[src/rtl/knn_pkg.sv]
// Shared KNN types: sequencer state encoding, label class count and label type.
// Used by the query sequencer, the vote counter, the input controller and the sorter.
package knn_pkg;

    localparam int NUM_CLASSES = 4;
    localparam int LABEL_W     = (NUM_CLASSES > 1) ? $clog2(NUM_CLASSES) : 1;

    typedef logic [LABEL_W-1:0] label_t;

    typedef enum logic [2:0] {
        ST_IDLE   = 3'd0,
        ST_CLEAR  = 3'd1,
        ST_STREAM = 3'd2,
        ST_DRAIN  = 3'd3,
        ST_VOTE   = 3'd4,
        ST_DONE   = 3'd5
    } state_t;

endpackage

[src/rtl/knn_vote_counter.sv]
// Per-class vote counters with a combinational argmax.
// Ties go to the lowest label index. With KNN_SEQ_TIE_NEAREST_EN defined, the
// label seen at rank 0 (nearest neighbour) is captured and wins any tie it is part of.
module knn_vote_counter
    import knn_pkg::*;
#(
    parameter int K = 5
) (
    input  logic   clk,
    input  logic   rst,
    input  logic   clr,
    input  logic   inc,
`ifdef KNN_SEQ_TIE_NEAREST_EN
    input  logic   cap_rank0,
`endif
    input  label_t label,
    output label_t vote_class
);

    // Wide enough to count K votes for a single class, so no overflow is possible.
    localparam int CNT_W = $clog2(K + 1);

    logic [CNT_W-1:0] cnt [NUM_CLASSES];

    // Counters: cleared at the start of each query, bumped once per voted rank.
    always_ff @(posedge clk or negedge rst) begin
        if (!rst) begin
            for (int c = 0; c < NUM_CLASSES; c++) cnt[c] <= '0;
        end else if (clr) begin
            for (int c = 0; c < NUM_CLASSES; c++) cnt[c] <= '0;
        end else if (inc) begin
            cnt[label] <= cnt[label] + CNT_W'(1);
        end
    end

`ifdef KNN_SEQ_TIE_NEAREST_EN
    label_t rank0_q;

    // Remember the nearest neighbour's label for tie-breaking.
    always_ff @(posedge clk or negedge rst) begin
        if (!rst) begin
            rank0_q <= '0;
        end else if (cap_rank0) begin
            rank0_q <= label;
        end
    end
`endif

    label_t           best;
    logic [CNT_W-1:0] best_cnt;

    // Argmax: strict compare keeps the lowest index among equal maxima.
    always_comb begin
        best     = '0;
        best_cnt = cnt[0];
        for (int c = 1; c < NUM_CLASSES; c++) begin
            if (cnt[c] > best_cnt) begin
                best     = label_t'(c);
                best_cnt = cnt[c];
            end
        end
`ifdef KNN_SEQ_TIE_NEAREST_EN
        if (cnt[rank0_q] == best_cnt) best = rank0_q;
`endif
        vote_class = best;
    end

endmodule

[src/rtl/knn_query_sequencer.sv]
// KNN query sequencer: clears the sorter, streams every stored train point through
// the distance pipeline, drives sorter inserts, then votes over the K nearest labels.
// Optional macro KNN_SEQ_TIE_NEAREST_EN: vote ties favour the rank-0 label.
module knn_query_sequencer
    import knn_pkg::*;
#(
    parameter  int NUM_TRAIN = 128,
    parameter  int DIST_LAT  = 3,
    parameter  int K         = 5,
    localparam int ADDR_W    = $clog2(NUM_TRAIN),
    localparam int SEL_W     = (K > 1) ? $clog2(K) : 1
) (
    input  logic              clk,
    input  logic              rst,
    input  logic              i_start,
    input  logic              i_abort,
    input  logic [ADDR_W:0]   i_num_train,
    output logic              o_rd_en,
    output logic [ADDR_W-1:0] o_rd_addr,
    output logic              o_sort_clr,
    output logic              o_sort_en,
    output logic [SEL_W-1:0]  o_sel_idx,
    input  label_t            i_sel_label,
    output label_t            o_class,
    output logic              o_valid,
    output logic              o_no_train,
    output logic              o_busy,
    output logic [2:0]        o_current_state
);

    // Memory read plus distance pipeline.
    localparam int PIPE_LAT = DIST_LAT + 1;
    localparam int CNT_W    = ADDR_W + 1;
    localparam int DRN_W    = $clog2(PIPE_LAT + 1);

    typedef logic [CNT_W-1:0] cnt_t;

    function automatic cnt_t sat_count(input cnt_t n);
        if (n > cnt_t'(NUM_TRAIN)) return cnt_t'(NUM_TRAIN);
        return n;
    endfunction

    function automatic cnt_t min_k(input cnt_t n);
        if (n > cnt_t'(K)) return cnt_t'(K);
        return n;
    endfunction

    state_t              state;
    state_t              next_state;
    cnt_t                n_q;
    cnt_t                kk_q;
    logic                empty_q;
    logic [ADDR_W-1:0]   addr_q;
    logic [DRN_W-1:0]    drain_q;
    logic [SEL_W-1:0]    vsel_q;
    logic [PIPE_LAT-1:0] sort_en_sr;
    label_t              class_q;
    logic                no_train_q;

    cnt_t   n_sat;
    logic   stream_last;
    logic   vote_last;
    logic   rd_en;
    logic   sort_clr;
    logic   busy;
    logic   valid;
    label_t vote_class;
    label_t done_class;

    assign n_sat       = sat_count(i_num_train);
    assign stream_last = ({1'b0, addr_q} == (n_q - cnt_t'(1)));
    assign vote_last   = (cnt_t'(vsel_q) == (kk_q - cnt_t'(1)));
    assign done_class  = empty_q ? label_t'(0) : vote_class;

    // State register.
    always_ff @(posedge clk or negedge rst) begin
        if (!rst) begin
            state <= ST_IDLE;
        end else begin
            state <= next_state;
        end
    end

    // Next state and strobes; abort overrides every transition.
    always_comb begin
        next_state = state;
        rd_en      = 1'b0;
        sort_clr   = 1'b0;
        busy       = 1'b1;
        valid      = 1'b0;
        case (state)
            ST_IDLE: begin
                busy = 1'b0;
                if (i_start) next_state = (n_sat == '0) ? ST_DONE : ST_CLEAR;
            end
            ST_CLEAR: begin
                sort_clr   = 1'b1;
                next_state = ST_STREAM;
            end
            ST_STREAM: begin
                rd_en = 1'b1;
                if (stream_last) next_state = ST_DRAIN;
            end
            ST_DRAIN: begin
                if (drain_q == '0) next_state = ST_VOTE;
            end
            ST_VOTE: begin
                if (vote_last) next_state = ST_DONE;
            end
            ST_DONE: begin
                valid      = !i_abort;
                next_state = ST_IDLE;
            end
            default: next_state = ST_IDLE;
        endcase
        if (i_abort) next_state = ST_IDLE;
    end

    // Query parameters, address/drain/rank counters and the sort-enable delay line.
    always_ff @(posedge clk or negedge rst) begin
        if (!rst) begin
            n_q        <= '0;
            kk_q       <= '0;
            empty_q    <= 1'b0;
            addr_q     <= '0;
            drain_q    <= '0;
            vsel_q     <= '0;
            sort_en_sr <= '0;
        end else begin
            if (state == ST_IDLE && i_start && !i_abort) begin
                n_q     <= n_sat;
                kk_q    <= min_k(n_sat);
                empty_q <= (n_sat == '0);
            end
            addr_q  <= (state == ST_STREAM) ? addr_q + ADDR_W'(1) : '0;
            drain_q <= (state == ST_DRAIN) ? drain_q - DRN_W'(1) : DRN_W'(PIPE_LAT - 1);
            vsel_q  <= (state == ST_VOTE) ? vsel_q + SEL_W'(1) : '0;
            // Inserts follow reads by exactly PIPE_LAT cycles; abort drops any in flight.
            if (i_abort) begin
                sort_en_sr <= '0;
            end else begin
                sort_en_sr <= (sort_en_sr << 1) | PIPE_LAT'(rd_en);
            end
        end
    end

    // Result hold registers, loaded on a completed query only.
    always_ff @(posedge clk or negedge rst) begin
        if (!rst) begin
            class_q    <= '0;
            no_train_q <= 1'b0;
        end else if (valid) begin
            class_q    <= done_class;
            no_train_q <= empty_q;
        end
    end

    knn_vote_counter #(
        .K (K)
    ) u_vote (
        .clk        (clk),
        .rst        (rst),
        .clr        (sort_clr),
        .inc        (state == ST_VOTE),
`ifdef KNN_SEQ_TIE_NEAREST_EN
        .cap_rank0  (state == ST_VOTE && vsel_q == '0),
`endif
        .label      (i_sel_label),
        .vote_class (vote_class)
    );

    assign o_rd_en         = rd_en;
    assign o_rd_addr       = addr_q;
    assign o_sort_clr      = sort_clr;
    assign o_sort_en       = sort_en_sr[PIPE_LAT-1];
    assign o_sel_idx       = vsel_q;
    assign o_valid         = valid;
    assign o_class         = valid ? done_class : class_q;
    assign o_no_train      = valid ? empty_q : no_train_q;
    assign o_busy          = busy;
    assign o_current_state = state;

endmodule

[config.mk]
export PLATFORM = ihp-sg13g2
export DESIGN_NAME = knn_query_sequencer
export DESIGN_NICKNAME = d
export VERILOG_FILES = /design/src/rtl/knn_pkg.sv /design/src/rtl/knn_vote_counter.sv /design/src/rtl/knn_query_sequencer.sv
export SDC_FILE = /design/constraint.sdc
export NUM_CORES = 1
export LEC_CHECK = 0
export CORE_ASPECT_RATIO = 1.1
export CORE_MARGIN = 20
export CORE_UTILIZATION = 30
export DETAILED_ROUTE_END_ITERATION = 8
export DONT_BUFFER_PORTS = 1
export SYNTH_ARGS = -nofsm -noshare
export SYNTH_HDL_FRONTEND = slang
export SYNTH_SLANG_ARGS = --single-unit
[constraint.sdc]
create_clock -name clk -period 4.25 [get_ports clk]
set_clock_uncertainty 0.2 [all_clocks]
set_input_delay 0.6375 -clock clk [delete_from_list [all_inputs] [get_ports clk]]
set_output_delay 0.6375 -clock clk [all_outputs]
set_load 0.01 [all_outputs]
[ihp-sg13g2_excerpts/config.mk]
# Excerpt of ihp-sg13g2/config.mk
# A value set with ?= is a default, which the design's own settings replace.
export DONT_USE_CELLS += \
sg13g2_lgcp_1 \
sg13g2_sighold \
sg13g2_slgcp_1 \
sg13g2_dfrbp_2
export MIN_ROUTING_LAYER    ?= Metal2
export MAX_ROUTING_LAYER    ?= Metal5
[ihp-sg13g2_excerpts/tech.lef]
# Excerpt of ihp-sg13g2/lef/sg13g2_tech.lef
LAYER Metal1
  TYPE ROUTING ;
  DIRECTION HORIZONTAL ;
  PITCH 0.42 ;
  WIDTH 0.16 ;
END Metal1
LAYER Metal2
  TYPE ROUTING ;
  DIRECTION VERTICAL ;
  PITCH 0.48 ;
  WIDTH 0.20 ;
END Metal2
LAYER Metal3
  TYPE ROUTING ;
  DIRECTION HORIZONTAL ;
  PITCH 0.42 ;
  WIDTH 0.20 ;
END Metal3
LAYER Metal4
  TYPE ROUTING ;
  DIRECTION VERTICAL ;
  PITCH 0.48 ;
  WIDTH 0.20 ;
END Metal4
LAYER Metal5
  TYPE ROUTING ;
  DIRECTION HORIZONTAL ;
  PITCH 0.42 ;
  WIDTH 0.20 ;
END Metal5
# Excerpt of ihp-sg13g2/lef/sg13g2_stdcell.lef
SITE CoreSite
  CLASS CORE ;
  SIZE 0.48 BY 3.78 ;
END CoreSite
[ihp-sg13g2_excerpts/setRC.tcl]
# Excerpt of ihp-sg13g2/setRC.tcl
# Resistance in kohm and capacitance in pF, per um of wire. Final timing uses extracted values instead.
set_layer_rc -layer Metal2 -resistance 2.53519E-03 -capacitance 1.69121E-04
set_layer_rc -layer Metal3 -resistance 1.54329E-03 -capacitance 1.82832E-04
set_layer_rc -layer Metal4 -resistance 6.31424E-04 -capacitance 1.66454E-04
set_layer_rc -layer Metal5 -resistance 6.84051E-04 -capacitance 8.57431E-05
set_wire_rc -signal -resistance 2.07259E-03 -capacitance 1.73072E-04
set_wire_rc -clock -resistance 2.48603E-03 -capacitance 1.44812E-04
[ihp-sg13g2_excerpts/cells.lib]
/* An excerpt, not the whole library; the values are those that the flow read. Cells: for some kinds
   of gate, the type with the most instances after synthesis of run 1. Some cells of the worst setup
   path after synthesis of run 1 are included. Delay tables are given for some arcs of that path,
   cut to the rows and columns near its slews and loads. Of an arc's conditions, only those that set
   its delay on the path are kept. Further tables are examples, with their first few index points
   only. Other cells, attributes and tables are omitted. */
/* ihp-sg13g2/lib/sg13g2_stdcell_typ_1p20V_25C.lib */
library (sg13g2_stdcell_typ_1p20V_25C) {
  delay_model : table_lookup;
  capacitive_load_unit (1,pf);
  leakage_power_unit : "1pW";
  time_unit : "1ns";
  voltage_unit : "1V";
  nom_temperature : 25;
  nom_voltage : 1.2;
  operating_conditions (sg13g2_stdcell_typ_1p20V_25C) {
    process : 1;
    temperature : 25;
    voltage : 1.2;
  }
  power_lut_template (POWER_7x7ds1) {
    variable_1 : input_transition_time;
    variable_2 : total_output_net_capacitance;
  }
  lu_table_template (TIMING_DELAY_7x7ds1) {
    variable_1 : input_net_transition;
    variable_2 : total_output_net_capacitance;
  }
  power_lut_template (passive_POWER_7x1ds1) {
    variable_1 : input_transition_time;
  }
  cell (sg13g2_a21oi_1) {
    area : 9.072;
    pin (Y) {
      direction : "output";
      function : "!((A1*A2)+B1)";
      timing () {
        related_pin : "A1";
        timing_sense : negative_unate;
        timing_type : combinational;
        cell_fall (TIMING_DELAY_7x7ds1) {
          index_1 ("0.0186, 0.0966");
          index_2 ("0.001, 0.0234");
          values ( \
            "0.0394872, 0.134277", \
            "0.0686326, 0.176287" \
          );
        }
      }
    }
    pin (A1) {
      direction : "input";
      capacitance : 0.00301392;
    }
    pin (A2) {
      direction : "input";
      capacitance : 0.00304949;
    }
    pin (B1) {
      direction : "input";
      capacitance : 0.00287829;
    }
  }
  cell (sg13g2_buf_2) {
    area : 9.072;
    pin (X) {
      direction : "output";
      function : "A";
      timing () {
        related_pin : "A";
        timing_sense : positive_unate;
        timing_type : combinational;
        cell_fall (TIMING_DELAY_7x7ds1) {
          index_1 ("0.0186, 0.0966, 0.174");
          index_2 ("0.001, 0.0468");
          values ( \
            "0.0610477, 0.122568", \
            "0.0973287, 0.160149", \
            "0.121182, 0.185907" \
          );
        }
      }
    }
    pin (A) {
      direction : "input";
      capacitance : 0.00261926;
    }
  }
  cell (sg13g2_dfrbpq_1) {
    area : 48.9888;
    cell_leakage_power : 510.516;
    pin (Q) {
      direction : "output";
      function : "IQ";
    }
    pin (CLK) {
      direction : "input";
      capacitance : 0.00276968;
      internal_power () {
        rise_power (passive_POWER_7x1ds1) {
          index_1 ("0.0186, 0.0966");
          values ( \
            "0.0110468, 0.0106605" \
          );
        }
      }
    }
    pin (D) {
      direction : "input";
      capacitance : 0.00141962;
    }
    pin (RESET_B) {
      direction : "input";
      capacitance : 0.00508666;
    }
    ff (IQ,IQN) {
      clear : "RESET_B'";
      clocked_on : "CLK";
      next_state : "D";
    }
  }
  cell (sg13g2_nand2_1) {
    area : 7.2576;
    cell_leakage_power : 81.2456;
    pin (Y) {
      direction : "output";
      function : "!(A*B)";
    }
    pin (A) {
      direction : "input";
      capacitance : 0.00288593;
    }
    pin (B) {
      direction : "input";
      capacitance : 0.00297812;
    }
  }
  cell (sg13g2_nor2_1) {
    area : 7.2576;
    pin (Y) {
      direction : "output";
      function : "!(A+B)";
      timing () {
        related_pin : "A";
        timing_sense : negative_unate;
        timing_type : combinational;
        cell_rise (TIMING_DELAY_7x7ds1) {
          index_1 ("0.0186, 0.0966");
          index_2 ("0.001, 0.0234");
          values ( \
            "0.0419479, 0.172917", \
            "0.0656106, 0.20404" \
          );
        }
      }
    }
    pin (A) {
      direction : "input";
      capacitance : 0.00304068;
    }
    pin (B) {
      direction : "input";
      capacitance : 0.00291906;
    }
  }
  cell (sg13g2_nor3_2) {
    area : 16.3296;
    pin (Y) {
      direction : "output";
      function : "!(A+B+C)";
      timing () {
        related_pin : "B";
        timing_sense : negative_unate;
        timing_type : combinational;
        cell_rise (TIMING_DELAY_7x7ds1) {
          index_1 ("0.0186, 0.0966");
          index_2 ("0.001, 0.0468");
          values ( \
            "0.0646975, 0.269395", \
            "0.0892436, 0.298488" \
          );
        }
      }
    }
    pin (A) {
      direction : "input";
      capacitance : 0.00575969;
    }
    pin (B) {
      direction : "input";
      capacitance : 0.0057518;
    }
    pin (C) {
      direction : "input";
      capacitance : 0.00557185;
    }
  }
  cell (sg13g2_o21ai_1) {
    area : 9.072;
    cell_leakage_power : 126.64;
    pin (Y) {
      direction : "output";
      function : "!((A1+A2)*B1)";
      timing () {
        related_pin : "A2";
        timing_sense : negative_unate;
        timing_type : combinational;
        cell_rise (TIMING_DELAY_7x7ds1) {
          index_1 ("0.0186, 0.0966");
          index_2 ("0.001, 0.0234");
          values ( \
            "0.0584838, 0.216364", \
            "0.0878974, 0.251992" \
          );
        }
      }
      timing () {
        related_pin : "B1";
        timing_sense : negative_unate;
        timing_type : combinational;
        when : "(!A1 * A2)";
        cell_fall (TIMING_DELAY_7x7ds1) {
          index_1 ("0.0186, 0.0966, 0.174, 0.3294, 0.6408");
          index_2 ("0.001, 0.0234");
          values ( \
            "0.0305325, 0.125421", \
            "0.0513187, 0.164905", \
            "0.0623565, 0.198658", \
            "0.0764785, 0.250706", \
            "0.0946925, 0.325776" \
          );
        }
      }
      internal_power () {
        related_pin : "B1";
        rise_power (POWER_7x7ds1) {
          index_1 ("0.0186, 0.0966");
          index_2 ("0.001, 0.0234");
          values ( \
            "0.00172614, 0.00224959", \
            "0.00156982, 0.00200902" \
          );
        }
      }
    }
    pin (A1) {
      direction : "input";
      capacitance : 0.00337155;
    }
    pin (A2) {
      direction : "input";
      capacitance : 0.0033406;
    }
    pin (B1) {
      direction : "input";
      capacitance : 0.00320963;
    }
  }
}
# Use of the excerpt's cells after synthesis of run 1
# synth_cells_by_type
cell_type	n	total_area_um2
o21ai_1	55	499.0
dfrbpq_1	47	2302.5
nand2_1	43	312.1
nor2_1	26	188.7
a21oi_1	10	90.7
nor3_2	4	65.3
buf_2	3	27.2
types not in the excerpt (28)	137	1485.7
total	325	4971.2

# Slew, load and delay along the worst setup path after synthesis of run 1
# OpenSTA, ideal clock, no wires.
# synth_launch
path_type	in2out
port_arrival_ns	0.6375
# synth_arcs
cell_type	pins	edges	input_slew_ns	load_cap_pF	cell_delay_ns	t_out_ns
buf_2	A->X	fall->fall	0.0000	0.0321	0.0940	0.7315
nor3_2	B->Y	fall->rise	0.0604	0.0270	0.1953	0.9268
o21ai_1	B1->Y	rise->fall	0.2049	0.0031	0.0784	1.0053
nor2_1	A->Y	fall->rise	0.0614	0.0064	0.0875	1.0927
o21ai_1	B1->Y	rise->fall	0.0798	0.0090	0.0862	1.1789
o21ai_1	A2->Y	fall->rise	0.0764	0.0030	0.0947	1.2736
a21oi_1	A1->Y	rise->fall	0.0744	0.0114	0.1088	1.3824
# synth_path_end
arrival_ns	1.3824
t_required_ns	3.4125
setup_slack_ns	2.0301

==> impl_metrics.ini, run 1 <==
[power_and_ir_drop]
power_frac_comb = 0.072
powerDensity_nw_per_um2 = 174
intPower_mw = 0.726
peakVddDrop_mv = 1.53
sw_frac_of_total = 0.168
power_frac_seq = 0.723
total_leakage_power_nw = 710
p_sw_mw = 0.147
pwr-share-clk = 0.204

[clock_tree]
clock-sinks = 47
cts_setup_buffers = 0
cts_hold_buffers = 0
tritoncts = built
cts-root-buf = buf_4
path_clk_slew_ns = 0.05
clk_latency_ns = 0.23
cts_inserted_buffers = 9
cts_resized = 0
htree_num_levels = 3
cts_buffer_depth = 2

[detailed_routing]
wl_metal2_mm = 4.97
vias = 2226
drt_iter0_drc = 101
ant_nets = 0
wl_metal3_mm = 3.70
drc = 0
wl_metal4_um = 136
avgViaCountPerCell = 6.66
drt_pass1_iterations = 4
wl_mm = 8.81
routedWlPerCell_um = 26.4

[grt]
track_usage = 0.0428
antenna_found_initial = 0
grt_pass1_wl_mm = 14.2
grt_start_max_net_pins = 48
grt_overflow = 0
grt_pass1_vias = 2284

[placement]
dp_hpwl_mm = 6.62
place.gp.congestion = 0.509
numPortBuffers = 0

[setup_path]
start_kind = register
cp.arrival_ns = 1.53
r2r_slack_ns = 2.59
r2r_cells = 8
r2r-start = u_vote.cnt[10]
crit_path_end_kind = output pin
worst_r2r_endpoint = class_q[0]
critPathMaxFanout = 6
crit_required_ns = 3.41
critPathLaunch = u_vote.cnt[10]
worstSetupPathType = reg2out
critPathCapture = o_class[0]

[layout]
drive_gt1_frac = 0.0569
fillers = 1094
nNetsFinal = 349
antennaDiodeCount = 0
area_growth_pct = 1.24
fin_util = 0.311

[yosys]
synth_area_leaders = dfrbpq_1 (46%), o21ai_1 (10%), nand2_1 (6.3%)
yosysTopAreaCellShare = 0.463
synth_top_area_cell = dfrbpq_1
yosys_warnings = 1
postSynthCellCount = 325
yosysSeqAreaShare = 0.463
ys.flop_type = dfrbpq_1
synth_seq_cells = 47
syn-cell-area_um2 = 4970
syn_avg_cell_area_um2 = 15.3
synth.distinct_cells = 35
synth_nets = 339

[die]
die_area_um2 = 28500
die_y_um = 175
die_x_um = 163
ios = 35
nWellTaps = 0
num_rows = 35
fp.coreArea_um2 = 16200
initial_core_util = 0.307

[sta]
final-setup-viol-count = 0
drv_slew = 0
fin_tns_setup_ns = 0
tightest_slew_ns = 0.412
rsz0062_at_grt = no
slew_headroom = 0.836
timing.final.crit_share = 0.557
fmax_mhz = 422
finalHoldViolations = 0
drv_fanout = 0
period_minus_slack_ns = 2.37

[hold_path]
holdCritPathClass = reg2reg
hold_start = sort_en_sr[1]

[run_status]
status = completed

[flow_run]
max-cap-violations = 0
## state kept, by name, indices dropped and copies added, names as in the netlist
| name | count |
|---|---|
| o_sel_idx | 3 |
| drain_q | 3 |
| sort_en_sr | 4 |
| class_q | 2 |
| no_train_q | 1 |
| kk_q | 3 |
| n_q | 8 |
| u_vote.cnt | 12 |
| o_rd_addr | 7 |
| empty_q | 1 |
| o_current_state | 3 |
## synthesized netlist by cell type (all sizes together), types with 5 or more instances
cell,number
nor2,28
xor2,8
nor3,10
o21ai,55
nor2b,14
inv,19
nand2,43
a21oi,10
a22oi,7
nand3,14
and2,7
xnor2,6
buf,11
dfrbpq,47
nand2b,21
nand4,5
## power by group through the flow
stage | registers, mW | clock network, mW | logic (mW)
after floorplan | 0.635 | 0 | 0.0551
after global placement | 0.639 | 0 | 0.0619
after detailed placement | 0.640 | 0 | 0.0636
after CTS | 0.632 | 0.183 | 0.0638
after global routing | 0.634 | 0.197 | 0.0719
final | 0.632 | 0.178 | 0.0633
## per-stage QoR
step	hold slack (ns)	power, mW	std cells	setup slack (ns)	area (um^2)
2_1_floorplan	0.0464	0.690	325	2.03	4970
3_3_place_gp	0.0481	0.701	324	1.99	4900
3_5_place_dp	0.0483	0.703	324	1.97	4900
4_1_cts	0.0614	0.878	334	1.89	5030
5_1_grt	0.0727	0.903	334	1.77	5030
6_report	0.0597	0.873	334	1.88	5030
## logic make-up after synthesis
| logic type | synth area share |
|---|---|
| compound gates | 0.151 |
| xor+xnor | 0.0409 |
| simple gates | 0.267 |
| buf+inv | 0.0515 |
| flops | 0.463 |
| mux | 0.0266 |
## how the worst min path moves through the flow
stage | slack, ns | end | depth (start not counted)
final | 0.06 | sort_en_sr[2] | 1
after global routing | 0.07 | sort_en_sr[3] | 1
after CTS | 0.06 | sort_en_sr[2] | 1
after detailed placement | 0.05 | sort_en_sr[2] | 1
after global placement | 0.05 | sort_en_sr[2] | 1
after floorplan | 0.05 | sort_en_sr[1] | 1
## metal layers
metal,global-route usage,share of wire,vias up
Metal1,-,-,1169
Metal2,0.113,0.56,1026
Metal3,0.0636,0.42,31
Metal4,0,0.015,0
Metal5,0,0,-
## layout by cell type (no fill, tap or decap), drive strengths merged, types with 3 or more instances in the layout
cell / count
nor2: 28
o21ai: 55
and2: 7
xnor2: 6
nand2: 43
nor2b: 14
a21oi: 10
inv: 20
dfrbpq: 47
a221oi: 4
nand3: 14
buf: 19
a22oi: 7
nand2b: 21
nor4: 4
nor3: 10
mux4: 3
nand4: 5
xor2: 8
## worst max-delay path: stages (launching register included)
cell,delay [ns]
dfrbpq_1,0.23
buf_1,0.14
nand2b_1,0.13
and2_2,0.11
a221oi_1,0.16
a221oi_1,0.11
o21ai_1,0.16
nand2_1,0.08
a21oi_1,0.17
## final cells by class
type / instances / area (um^2) / share of cell area
Multi-Input combinational cell: 248 / 2410 / 0.479
Sequential cell: 47 / 2300 / 0.457
Clock buffer: 9 / 131 / 0.0260
Inverter: 19 / 109 / 0.0216
Timing Repair Buffer: 10 / 72.6 / 0.0144
Clock inverter: 1 / 5.44 / 0.00108
(Power assumes the default switching activity.)
==> run 2: changes to the inputs <==
==> constraint.sdc (replaced) <==
create_clock -name clk -period 2.38 [get_ports clk]
set_clock_uncertainty 0.2 [all_clocks]
set_input_delay 0.357 -clock clk [delete_from_list [all_inputs] [get_ports clk]]
set_output_delay 0.357 -clock clk [all_outputs]
set_load 0.01 [all_outputs]
==> run 2 against run 1 <==
  * Highest routed layer unchanged
  * Critical endpoint unchanged
  * Largest power group unchanged
  * Combinational power increased by 82%
  * Critical path depth unchanged
  * First-iteration DRC count decreased by 25%
  * Sequential power rose by 79%
  * Sequential share of layout area is 0.21 points lower
  * Non-clock buffer count up 2
  * Worst hold slack worse by 0.030 ns
==> impl_metrics.ini, run 2 (synthesis gave the netlist of run 1 again) <==
[run_status]
status = completed

[power_and_ir_drop]
total_leakage_power_nw = 710
peakVddDrop_mv = 2.84
powerDensity_nw_per_um2 = 308
total_power_mw = 1.56

[die]
num_rows = 35
die_y_um = 175
nWellTaps = 0
die_area_um2 = 28500
ios = 35
initial_core_util = 0.307
die_x_um = 163
fp.coreArea_um2 = 16200

[sta]
fmax_mhz = 469
final-setup-viol-count = 0
tightest_slew_ns = 0.358
timing.final.crit_share = 0.895
drv_fanout = 0
drv_slew = 0
finalHoldViolations = 0
slew_headroom = 0.857
period_minus_slack_ns = 2.13
fin_tns_setup_ns = 0
rsz0062_at_grt = no

[setup_path]
r2r_cells = 8
cpMostUsedCell = a221oi_1
path_delay_family = compound AO/OA/AOI/OAI gates
critPathMaxFanout = 8
crit_path_end_kind = output pin
crit_required_ns = 1.82
r2r-start = u_vote.cnt[11]
critical_path.max_stage_delay_ns = 0.20
r2r_slack_ns = 0.69
crit_path_cell_trace = buf_1 -> nand2b_2 -> nand3_1 -> a221oi_1 -> a221oi_1 -> o21ai_1 -> nand2_1 -> a21oi_1
cp.arrival_ns = 1.57
cpMaxStageDelayCell = dfrbpq_1
start_kind = register
worst_r2r_endpoint = class_q[0]
worstSetupPathType = reg2out
critPathBufInv = 1

[grt]
antenna_found_initial = 0
grt_overflow = 0
grt_pass1_wl_mm = 14.3
track_usage = 0.0436
grt_start_max_net_pins = 48
grt_pass1_vias = 2236

[clock_tree]
htree_num_levels = 3
clk_latency_ns = 0.23
clock-sinks = 47
tritoncts = built
cts_resized = 0
cts-root-buf = buf_4
path_clk_slew_ns = 0.05
cts_inserted_buffers = 9
cts_buffer_depth = 2
cts_setup_buffers = 0

[placement]
dp_hpwl_mm = 6.80
numPortBuffers = 0
place.gp.congestion = 0.508

[detailed_routing]
wl_mm = 9.03
drt_iter0_drc = 76
routedWlPerCell_um = 26.9
vias = 2268
ant_nets = 0
avgViaCountPerCell = 6.75
drt_pass1_iterations = 4
drc = 0

[layout]
area_growth_pct = 1.72
final_common_cell = o21ai_1
antennaDiodeCount = 0
largest_reg_flops = 12
drive_gt1_frac = 0.0565
nNetsFinal = 351
most-common-layout-cells = o21ai_1 (55), dfrbpq_1 (47), nand2_1 (43), nor2_1 (26), nand2b_1 (20)
fillers = 1082
largest_register = u_vote.cnt

[flow_run]
max-cap-violations = 0

[hold_path]
holdCritPathClass = in2async
-- run 2: worst register-to-register path, stage by stage, from the launching register on --
cell	delay, ns
dfrbpq_1	0.20
buf_1	0.16
nand2b_2	0.15
nand3_1	0.13
a221oi_1	0.17
a221oi_1	0.11
o21ai_1	0.18
nand2_1	0.09
a21oi_1	0.16
-- run 2: per-stage QoR --
step	hold slack [ns]	setup slack [ns]	cells	cell area, um^2	util
2_1_floorplan	0.0464	0.721	325	4970	-
3_3_place_gp	0.0454	0.584	325	4900	0.303
3_5_place_dp	0.0492	0.512	325	4900	0.303
4_1_cts	0.0266	0.242	336	5060	0.312
5_1_grt	0.00499	0.0941	336	5060	0.312
6_report	0.0302	0.250	336	5060	0.312
-- run 2: timing repair --
action,CTS,global route
hold buffers,1,0
hold endpoints to repair,6,0
endpoints found under the setup margin,0,0
-- run 2: area by class of cell --
| type | count | area [um^2] | share of cell area |
|---|---|---|---|
| clock inverter | 1 | 5.44 | 0.00108 |
| inverter | 19 | 109 | 0.0215 |
| sequential | 47 | 2300 | 0.455 |
| clock buffer | 9 | 131 | 0.0258 |
| timing repair buffer | 12 | 96.2 | 0.0190 |
| multi-input combinational | 248 | 2410 | 0.477 |
-- run 2: metal layers --
layer	vias up	global-route usage	wire length, um
Metal1	1179	-	-
Metal2	1040	0.116	5110
Metal3	49	0.0645	3640
Metal4	0	0	278
Metal5	-	0	0
-- run 2: worst max-delay path by stage --
stage | depth (start not counted) | start | slack (ns) | to
final | 8 | u_vote.cnt[11] | 0.25 | o_class[0]
after global routing | 8 | u_vote.cnt[11] | 0.09 | o_class[0]
after CTS | 8 | u_vote.cnt[11] | 0.24 | o_class[0]
after detailed placement | 8 | u_vote.cnt[11] | 0.51 | o_class[0]
after global placement | 8 | u_vote.cnt[11] | 0.58 | o_class[0]
after floorplan | 7 | i_abort | 0.72 | o_class[0]
-- run 2: power by group --
part	switching [mW]	internal, mW	total (mW)
registers	0.0267	1.10	1.13
logic	0.0602	0.0552	0.115
clock network	0.174	0.140	0.316
==> run 3: changes to the inputs <==
--- a/config.mk
+++ b/config.mk
@@ -10,6 +10,7 @@
 export CORE_UTILIZATION = 30
 export DETAILED_ROUTE_END_ITERATION = 8
 export DONT_BUFFER_PORTS = 1
+export PLACE_DENSITY = 0.56
 export SYNTH_ARGS = -nofsm -noshare
 export SYNTH_HDL_FRONTEND = slang
 export SYNTH_SLANG_ARGS = --single-unit
==> run 3 against run 2 <==
  * Sequential power is essentially flat
  * Worst hold slack worse by 0.0070 ns
  * Largest power group unchanged
  * Critical path depth did not move
  * Core utilization stayed put
  * Combinational power about the same
  * Die area stayed put
==> impl_metrics.ini, run 3 (synthesis gave the netlist of run 1 again) <==
[run_status]
status = completed

[sta]
drv_fanout = 0
finalHoldViolations = 0
tightest_slew_ns = 0.300
period_minus_slack_ns = 2.08
drv_slew = 0
slew_headroom = 0.880
fin_tns_setup_ns = 0
fmax_mhz = 481
timing.final.crit_share = 0.874
rsz0062_at_grt = no
final-setup-viol-count = 0

[power_and_ir_drop]
p_sw_mw = 0.257
power_frac_comb = 0.074
total_leakage_power_nw = 708
peakVddDrop_mv = 4.41
total_power_mw = 1.56
powerDensity_nw_per_um2 = 308
sw_frac_of_total = 0.165
pwr-share-clk = 0.200
power_frac_seq = 0.726
intPower_mw = 1.30

[detailed_routing]
vias = 2161
top_layer_used = Metal4
ant_nets = 0
drc = 0
wl_metal3_mm = 3.90
avgViaCountPerCell = 6.43
routedWlPerCell_um = 26.0
drt_iter0_drc = 41
drt_pass1_iterations = 4
wl_metal2_mm = 4.77
wl_mm = 8.73
wl_metal4_um = 65

[setup_path]
start_kind = register
cp.arrival_ns = 1.52
crit_required_ns = 1.82
crit_path_end_kind = output pin
r2r_slack_ns = 0.72
worstSetupPathType = reg2out
critPathMaxFanout = 8

[hold_path]
holdCritPathClass = in2async

[clock_tree]
cts_setup_buffers = 0
tritoncts = built
cts_buffer_depth = 2
clk_latency_ns = 0.23
htree_num_levels = 3
path_clk_slew_ns = 0.05
clock-sinks = 47
cts_inserted_buffers = 9
cts-root-buf = buf_4

[grt]
grt_overflow = 0
track_usage = 0.0435
grt_start_max_net_pins = 48
grt_pass1_wl_mm = 14.0
grt_pass1_vias = 2237
antenna_found_initial = 0

[layout]
largest_reg_flops = 12
area_growth_pct = 1.72
antennaDiodeCount = 0
largest_register = u_vote.cnt
drive_gt1_frac = 0.0565
nNetsFinal = 351
most-common-layout-cells = o21ai_1 (55), dfrbpq_1 (47), nand2_1 (43), nor2_1 (26), nand2b_1 (20)
final_common_cell = o21ai_1

[flow_run]
max-cap-violations = 0

[placement]
place.gp.congestion = 0.533
numPortBuffers = 0
dp_hpwl_mm = 6.57

[die]
nWellTaps = 0
num_rows = 35
die_area_um2 = 28500
die_x_um = 163
ios = 35
fp.coreArea_um2 = 16200
die_y_um = 175
initial_core_util = 0.307
-- run 3: cell counts in the layout (fill, tap and decap cells not counted) --
No cell type changed its count.
-- run 3: power groups by stage --
stage          logic [mW]  registers [mW]  clock network [mW]
2_1_floorplan      0.0983            1.13                   0
3_5_place_dp        0.113            1.14                   0
3_3_place_gp        0.112            1.14                   0
4_1_cts             0.116            1.13               0.328
5_1_grt             0.133            1.13               0.352
6_report            0.115            1.13               0.311
-- run 3: cell type report --
type                            count  area, um^2
Fill cell                        1093       11100
Multi-Input combinational cell    248        2410
Sequential cell                    47        2300
Clock buffer                        9         131
Inverter                           19         109
Timing Repair Buffer               12        96.2
Clock inverter                      1        5.44
-- run 3: path summary, 6_finish.rpt --
check / startpoint / end / cells past startpoint
worst max register to register: u_vote.cnt[10] / class_q[0] / 8
max in group asynchronous: rst / u_vote.cnt[8] / 0
min in group clk: i_num_train[2] / n_q[2] / 2
worst max-delay path: u_vote.cnt[10] / o_class[0] / 8
worst min-delay path: rst / o_rd_addr[1] / 0
worst min register to register: sort_en_sr[0] / sort_en_sr[1] / 1
-- run 3: per-layer routing --
layer / track usage / vias up
Metal1: - / 1175
Metal2: 0.108 / 965
Metal3: 0.0699 / 21
Metal4: 0 / 0
Metal5: 0 / -
-- run 3: critical path, cell delays in order, from the launching register on --
cell and delay [ns]:
dfrbpq_1 0.21, buf_1 0.15, nand2b_1 0.13, and2_2 0.11
a221oi_1 0.16, a221oi_1 0.11, o21ai_1 0.16, nand2_1 0.08
a21oi_1 0.18
-- run 3: what timing repair did --
item	in CTS	in global routing
hold buffers	1	0
hold endpoints to repair	6	0
resized for setup	0	0
-- run 3: stage by stage --
stage	hold slack, ns	worst slack [ns]	cells	instance area (um^2)	utilization
2_1_floorplan	0.0464	0.721	325	4970	-
3_3_place_gp	0.0454	0.626	325	4900	0.303
3_5_place_dp	0.0489	0.569	325	4900	0.303
4_1_cts	0.0146	0.296	336	5060	0.312
5_1_grt	0.00148	0.142	336	5060	0.312
6_report	0.0231	0.300	336	5060	0.312
